<file path="config.mk">
export PLATFORM = asap7
export DESIGN_NAME = decade_counter
export DESIGN_NICKNAME = d
export VERILOG_FILES = /design/src/rtl/decade_counter.sv
export SDC_FILE = /design/constraint.sdc
export NUM_CORES = 1
export LEC_CHECK = 0
export BUFFER_PORTS_ARGS = -buffer_cell BUFx3_ASAP7_75t_R
export CAP_MARGIN = 15
export CORE_AREA = 1 1 5.1 5.3
export CORNER = BC
export CTS_BUF_LIST = BUFx8_ASAP7_75t_R BUFx16f_ASAP7_75t_R
export DETAILED_ROUTE_END_ITERATION = 8
export DIE_AREA = 0 0 6.1 6.3
export GPL_TIMING_DRIVEN = 0
export SLEW_MARGIN = 20
export SYNTH_ARGS = -nofsm -noshare
export SYNTH_HDL_FRONTEND = slang
export SYNTH_SLANG_ARGS = --single-unit
</file>
<file path="constraint.sdc">
# times in ps, capacitances in fF
create_clock -name clk -period 110 [get_ports clk]
set_input_delay 11 -clock clk [delete_from_list [all_inputs] [get_ports clk]]
set_output_delay 11 -clock clk [all_outputs]
set_load 0.5 [all_outputs]
</file>
<file path="src/rtl/decade_counter.sv">
// decade_counter: synchronous packed-BCD counter of DIGITS decades with a
// count enable (in) and a combinational ripple-carry output (o).
// Optional feature macro: DECADE_COUNTER_CLR_EN adds a synchronous clear
// input (clr) that zeroes every digit and masks the carry output.
// Cascade stages by feeding o of one instance into in of the next.
module decade_counter #(
    parameter int DIGITS = 1
) (
    input  logic                  clk,
    input  logic                  rst_n,
    input  logic                  in,
`ifdef DECADE_COUNTER_CLR_EN
    input  logic                  clr,
`endif
    output logic [4*DIGITS-1:0]   q,
    output logic                  o
);

    // nines_below[k] is high when every digit below k holds 9; digit k
    // advances on an enabled edge only when this is true.
    logic [DIGITS:0] nines_below;

    assign nines_below[0] = 1'b1;

    genvar gi;
    generate
        for (gi = 0; gi < DIGITS; gi++) begin : g_digit
            logic [3:0] digit_reg;
            logic [3:0] digit_next;
            logic       step;

            assign nines_below[gi+1] = nines_below[gi] & (digit_reg == 4'd9);
            assign step              = in & nines_below[gi];

            // Next digit value: 9 wraps to 0, and any illegal 10..15 code is
            // also sent to 0 so a corrupted digit recovers on its next step.
            always_comb begin
                digit_next = digit_reg;
                if (step) begin
                    if (digit_reg >= 4'd9)
                        digit_next = 4'd0;
                    else
                        digit_next = digit_reg + 4'd1;
                end
`ifdef DECADE_COUNTER_CLR_EN
                if (clr)
                    digit_next = 4'd0;
`endif
            end

            // Digit register with asynchronous active-low reset.
            always_ff @(posedge clk or negedge rst_n) begin
                if (!rst_n)
                    digit_reg <= 4'd0;
                else
                    digit_reg <= digit_next;
            end

            assign q[4*gi +: 4] = digit_reg;
        end
    endgenerate

    // Carry out is purely combinational: enabled and the whole count at all-nines.
`ifdef DECADE_COUNTER_CLR_EN
    assign o = in & nines_below[DIGITS] & ~clr;
`else
    assign o = in & nines_below[DIGITS];
`endif

endmodule

</file>
### Yosys cells after proc, flatten, opt, wreduce, memory -nomap -nowiden

Cells that the tools add are included.

| word-level totals | value |
|---|---|
| register bits after elaboration | 4 |
| logic and storage cells | 6 |

| cells by class | value |
|---|---|
| magnitude comparators | 1 |
| $add $sub $neg | 1 |
| equal/unequal tests | 1 |
| mux-type cells | 1 |
| bitwise operators | 1 |

Operator list:

| operator | count |
|---|---|
| 4-bit by 1-bit adder with 4-bit output, second input constant | 1 |
| 4-bit equality test, second input constant | 1 |
| 4-bit greater-or-equal comparator, second input constant | 1 |
| 4-bit two-way mux | 1 |
| 1-bit AND | 1 |

### Logic depth before layout (Yosys ltp)

Gate-level depths: netlist (run 1).

| logic depth | value |
|---|---|
| depth in word-level cells | 2 |
| mapped depth | 3 |
| gate-level depth less buffers | 3 |

### Least setup slack after synthesis (run 1)

Ideal clock, no wire load.

| timing | value |
|---|---|
| kind | flip-flop to flip-flop |
| start point | register g_digit[0].digit_reg[2] (netlist: q[2]) |
| end point | register g_digit[0].digit_reg[3] (netlist: q[3]) |
| stages on the path, launching flop included | 4 |
| setup slack | -8.6 ps |
| clock period less this slack | 118.6 ps |
| data arrival time | 103.7 ps |
| buffers on the path | 0 |
| data required time | 95.1 ps |
| path through | DFFASRHQNx1 > AND2x2 > AO21x1 > AO32x1 |

| on the way | value |
|---|---|
| word-level cells in the longest chain between the ends | 2 |

Ends and longest elaborated chain:

| what | line | RTL |
|---|---|---|
| start: declaration | 28 | `logic [3:0] digit_reg;` |
| start signal: assignment | 56 | `digit_reg <= digit_next;` |
| 4-bit by 1-bit adder with 4-bit output or 4-bit greater-or-equal comparator (tied branches) | 43, 40 |  |
| 4-bit two-way mux * | 40 | `if (digit_reg >= 4'd9)` |

Mark *: on every way between the ends. The rest lies on a longest branch, timed or not.
A chain may end at the register's enable or synchronous reset.

### Worst setup path after layout (run 1)

| timing | value |
|---|---|
| start point | register g_digit[0].digit_reg[2] (netlist: q[2]) |
| end point | output o |

| on the way | value |
|---|---|
| word-level cells in the longest chain between the ends | 2 |

Ends and longest elaborated chain:

| what | line | RTL |
|---|---|---|
| 4-bit equality test | 32 | `assign nines_below[gi+1] = nines_below[gi] & (digit_reg == 4'd9);` |
| 1-bit AND | 67 | `assign o = in & nines_below[DIGITS];` |
| end: declaration | 16 | `output logic o` |

Every way passes these cells.

==> results of run 1 <==
-- cells in the final DEF, fill, tap and decap left out --
| cell type | instances |
|---|---|
| AND5x1 | 1 |
| BUFx8 | 3 |
| TIEHIx1 | 4 |
| INVx4 | 1 |
| OR3x2 | 1 |
| NOR2x1 | 1 |
| BUFx2 | 3 |
| DFFASRHQNx1 | 4 |
| AO32x1 | 1 |
| INVx2 | 1 |
| INVx3 | 1 |
| AND4x1 | 2 |
| AND2x2 | 1 |
| AND3x1 | 1 |
| AO21x1 | 4 |
| INVx1 | 2 |
| BUFx3 | 13 |
| OA211x2 | 2 |
-- per-stage QoR --
step           util [%]  area (µm²)  TNS, ps  setup WS, ps
5_1_grt            37.4        6.14     -125         -31.3
3_3_place_gp       29.5        4.84    -59.7         -13.7
2_1_floorplan         -        3.35    -23.2         -8.65
4_1_cts            36.4        5.96     -130         -41.7
6_report           37.4        6.14     -102         -28.6
3_5_place_dp       29.5        4.84    -59.4         -13.5
-- synthesized netlist by cell type --
cell type	count	area, µm²
OA211x2	2	0.233
OR3x2	1	0.102
INVx2	1	0.0583
DFFASRHQNx1	4	1.52
AO32x1	1	0.117
AND5x1	1	0.117
INVx4	1	0.0875
TIEHIx1	1	0.0437
INVx1	3	0.131
AO21x1	4	0.350
AND4x1	2	0.204
AND3x1	1	0.0875
NOR2x1	1	0.0875
AND2x2	1	0.0875
-- routing by layer --
layer  wire length (µm)  track usage [%]
M4                    9             1.95
M3                   33             3.99
M5                    4             1.74
M6                    0                0
M2                   28             5.57
M7                    0                0
-- power breakdown --
group	total (µW)	switching [µW]	internal, µW
logic	222	90.2	132
clock network	148	25.3	122
registers	104	17.3	86.9
total	474	133	342
-- logic make-up after synthesis --
| logic type | Yosys count | synth area share (%) |
|---|---|---|
| AO/OA/AOI/OAI | 7 | 21.7 |
| buffers and inverters | 5 | 8.60 |
| flip-flops | 4 | 47.1 |
| other | 1 | 1.36 |
| AND/OR/NAND/NOR | 7 | 21.3 |
-- worst max-delay path, cell delays in order, from the launching register on --
cell	delay (ps)
DFFASRHQNx1	44
AND2x2	18
AND4x1	22
BUFx3	12
-- layout make-up --
cell class	instances	area (µm²)	share of cell area, %
Multi-Input combinational cell	14	1.39	22.6
Tie cell	4	0.175	2.85
Tap cell	30	0.875	14.3
Clock buffer	3	0.525	8.55
Timing Repair Buffer	16	1.36	22.1
Inverter	5	0.306	4.99
Sequential cell	4	1.52	24.7
-- what timing repair did --
item / CTS / global route
pin swaps: 2 / 3
gates resized for setup: 2 / 0
hold buffers: 3 / 0
endpoints found under the hold margin: 4 / 0
endpoints found under the setup margin: 9 / 9
setup buffers: 4 / 2
-- path summary, 6_finish.rpt --
path	end	slack, ps	cells after the start
worst max-delay path	o	-29	3
max in group asynchronous	q[1]	91	4
worst max register to register	q[0]	-11	4
worst min register to register	q[3]	57	2
min in group asynchronous	q[2]	8	4
worst min-delay path	q[0]	8	3
==> impl_metrics.tcl, run 1 <==
set metrics [dict create \
    status "complete, but fails checks" \
    violations "setup timing" \
    finalCritPeriodShare_pct 126 \
    nFillCells 96 \
    relSlewSlack_pct 92.0 \
    hp-class "primary input to register" \
    h-tree-depth 1 \
    hold_viol 0 \
    grt_overflow_total 0 \
    yosys_warnings 1 \
    clk_pin_slew_ps 7 \
    clock_sinks 4 \
    wl_per_cell_um 0.987 \
    rsz0062_at_grt "true" \
    drtIter0Drc 0 \
    maxSlewViolCount 0 \
    skew_ps 0.452 \
    largest_reg_flops 4 \
    cts_tree "built" \
    drive_gt1_share_pct 56.5 \
    drc 0 \
    wirelength_um 75 \
    core_um2 16.4 \
    drv_cap 0 \
    setup_violations 8 \
    netlist_instances 24 \
    cp-end-kind "primary output" \
    drt-vias-per-instance 4.13 \
    crit_start "q[2]" \
    gp_congestion 0.458 \
    drt_first_pass_iters 1 \
    cts.path.max_buffers 2 \
    antenna_cells 0 \
    die-width_um 6.10 \
    setup_ws_ps -28.6 \
    crit_required_ps 99 \
    fp.dieH_um 6.30 \
    cts_buffers 3 \
    fin_crit_ps 139 \
    initial_core_util_pct 19.6 \
    grt_pass1_vias 288 \
    synth.avg_cell_area_um2 0.134 \
    rows 15 \
    worstPathArrival_ps 128 \
    hold_ws_ps 8.15 \
    vias 314 \
    final_cells 76 \
    worst_hold_startpoint "in" \
    totalPowerFinal_uw 474 \
    dp_cells 64 \
    port_buffers 7 \
    ys_seq_area_share_pct 47.1 \
    dp_hpwl_um 51.8 \
    syn_to_final_growth_pct 90.5 \
    ys_types 14 \
    powerDensity_mw_per_mm2 77300 \
    io_pins 8 \
    die_area_um2 38.4 \
    ant_nets 0 \
    crit_fanout 3 \
    grt_pass1_wl_um 119 \
    clock.fmax_mhz 7220 \
    cts-root-buf "BUFx8" \
    grt_usage_pct 2.62 \
    worst_pin_slew_ps 25.5 \
    clock_latency_ps 30 \
    ir_drop_v 0.0150 \
    p_leak_uw 0.00317 \
    synth_area_um2 3.22 \
    synth-seq-cells 4 \
    grt_max_degree 8 \
    worstSetupPathType "register to primary output" \
    worstSetupStartpointType "register" \
    fin_nets 51 \
    r2r_start "q[2]" \
]
(Power assumes the default switching activity.)
==> run 2: changes to the inputs <==
--- a/config.mk
+++ b/config.mk
@@ -13,7 +13,7 @@
 export DETAILED_ROUTE_END_ITERATION = 8
 export DIE_AREA = 0 0 6.1 6.3
 export GPL_TIMING_DRIVEN = 0
-export SLEW_MARGIN = 20
+export SLEW_MARGIN = 10
 export SYNTH_ARGS = -nofsm -noshare
 export SYNTH_HDL_FRONTEND = slang
 export SYNTH_SLANG_ARGS = --single-unit
==> constraint.sdc (replaced) <==
# times in ps, capacitances in fF
create_clock -name clk -period 151 [get_ports clk]
set_input_delay 15.1 -clock clk [delete_from_list [all_inputs] [get_ports clk]]
set_output_delay 15.1 -clock clk [all_outputs]
set_load 0.5 [all_outputs]
==> impl_metrics.tcl, run 2 (same netlist as run 1, synthesis figures left out) <==
set metrics [dict create \
    io_pins 8 \
    fin_crit_ps 147 \
    vias 303 \
    h-tree-depth 1 \
    clock.fmax_mhz 6810 \
    register_area_um2 1.52 \
    multi_input_area_um2 1.39 \
    cts_buffers 3 \
    antenna_cells 0 \
    largest_reg_flops 4 \
    power.internal_uw 232 \
    drtIter0Drc 0 \
    hold_viol 0 \
    drc 0 \
    crit_fanout 4 \
    place_ws_ps 24.1 \
    finalCritPeriodShare_pct 97.2 \
    grt_usage_pct 2.70 \
    drt_first_pass_iters 1 \
    cp-end-kind "primary output" \
    sw_frac_of_total_pct 28.2 \
    worst_pin_slew_ps 27.7 \
    fp.dieH_um 6.30 \
    relSlewSlack_pct 91.3 \
    crit_required_ps 136 \
    initial_core_util_pct 19.6 \
    status "completed" \
    port_buffers 7 \
    cts.path.max_buffers 2 \
    final_common_cell "BUFx3" \
    rows 15 \
    p_seq_share_pct 24.2 \
    worstSetupPathType "register to primary output" \
    r2r_start "q[2]" \
    gp_congestion 0.458 \
    clock_sinks 4 \
    post-route-cell-area_um2 5.77 \
    clk_pin_slew_ps 7 \
    skew_ps 0.473 \
    wirelength_um 72 \
    fin_tns_setup_ps 0 \
    p_leak_uw 0.00288 \
    place_area_um2 4.84 \
    die-width_um 6.10 \
    cts-root-buf "BUFx8" \
    worst-r2r-setup-slack_ps 29 \
    worstPathArrival_ps 132 \
    powerDensity_mw_per_mm2 55900 \
    rr_worst_depth 4 \
    maxSlewViolCount 0 \
    drt-vias-per-instance 4.21 \
    drv_cap 0 \
    drive_gt1_share_pct 50.0 \
    core_um2 16.4 \
    ant_nets 0 \
    nFillCells 96 \
    setup_ws_ps 4.21 \
    cts_tree "built" \
    fin_nets 47 \
    power_switching_uw 91.1 \
    final_util_pct 35.2 \
    p_clk_share_pct 33.2 \
    worstSetupStartpointType "register" \
    final_cell_mix "10 x BUFx3, 4 x AO21x1, 4 x DFFASRHQNx1, 4 x TIEHIx1" \
    grt_pass1_vias 293 \
    wl_per_cell_um 1.00 \
    grt_overflow_total 0 \
    totalPowerFinal_uw 323 \
    clock_latency_ps 30 \
    combPwrFrac_pct 42.6 \
    ir_drop_v 0.00899 \
    rsz0062_at_grt "false" \
    r2r_end "q[2]" \
    hp-class "primary input to async pin" \
    die_area_um2 38.4 \
    dp_hpwl_um 52.2 \
    grt_pass1_wl_um 123 \
    setup_violations 0 \
    grt_max_degree 8 \
    syn_to_final_growth_pct 79.2 \
]
-- run 2: cell types whose count changed in the layout (fill, tap and decap cells not counted) --
| cell | previous run | this run |
|---|---|---|
| BUFx3 | 13 | 10 |
| BUFx2 | 3 | 2 |
| INVx3 | 1 | 0 |
| INVx1 | 2 | 3 |
-- run 2: metal layers --
layer / vias up / global-route usage (%) / wire length, µm
M5: 0 / 2.29 / 7
M1: 118 / - / -
M6: 0 / 0 / 0
M3: 16 / 4.80 / 35
M7: - / 0 / 0
M4: 6 / 1.72 / 6
M2: 163 / 4.63 / 23
-- run 2: cell type report --
| class | count | share of cell area [%] |
|---|---|---|
| Tie cell | 4 | 3.03 |
| Tap cell | 30 | 15.2 |
| Multi-Input combinational cell | 14 | 24.0 |
| Clock buffer | 3 | 9.09 |
| Timing Repair Buffer | 12 | 17.7 |
| Sequential cell | 4 | 26.3 |
| Inverter | 5 | 4.80 |
-- run 2: power by group through the flow --
stage                     Sequential, µW  Clock, µW  Combinational [µW]
after CTS                           77.9        108                 138
final                               78.1        107                 138
after floorplan                     87.0          0                71.3
after global placement              91.5          0                 106
after global routing                79.5        111                 144
after detailed placement            91.3          0                 105
-- run 2: metrics by stage --
step / hold WS [ps] / cells
floorplan: -1.80 / 27
global placement: 8.82 / 64
detailed placement: 9.00 / 64
CTS: 1.35 / 72
global route: 2.59 / 72
finish: 1.26 / 72
-- run 2: worst max path at each step --
stage / from / endpoint / slack [ps] / depth (start not counted)
finish: q[1] / o / 4 / 3
global route: q[1] / o / 0.9 / 3
CTS: q[1] / o / 4 / 3
detailed placement: q[2] / o / 24 / 3
global placement: q[2] / o / 24 / 3
floorplan: q[2] / q[3] / 32 / 3
-- run 2: worst max-delay path, stage by stage (launching register included) --
cell         delay, ps
DFFASRHQNx1         47
AND2x2              20
AND4x1              22
BUFx3               12
-- run 2: timing repair --
item	CTS	global route
endpoints found under the setup margin	1	0
gates resized for setup	0	0
setup buffers	3	0
endpoints found under the hold margin	4	0
hold buffers	2	0
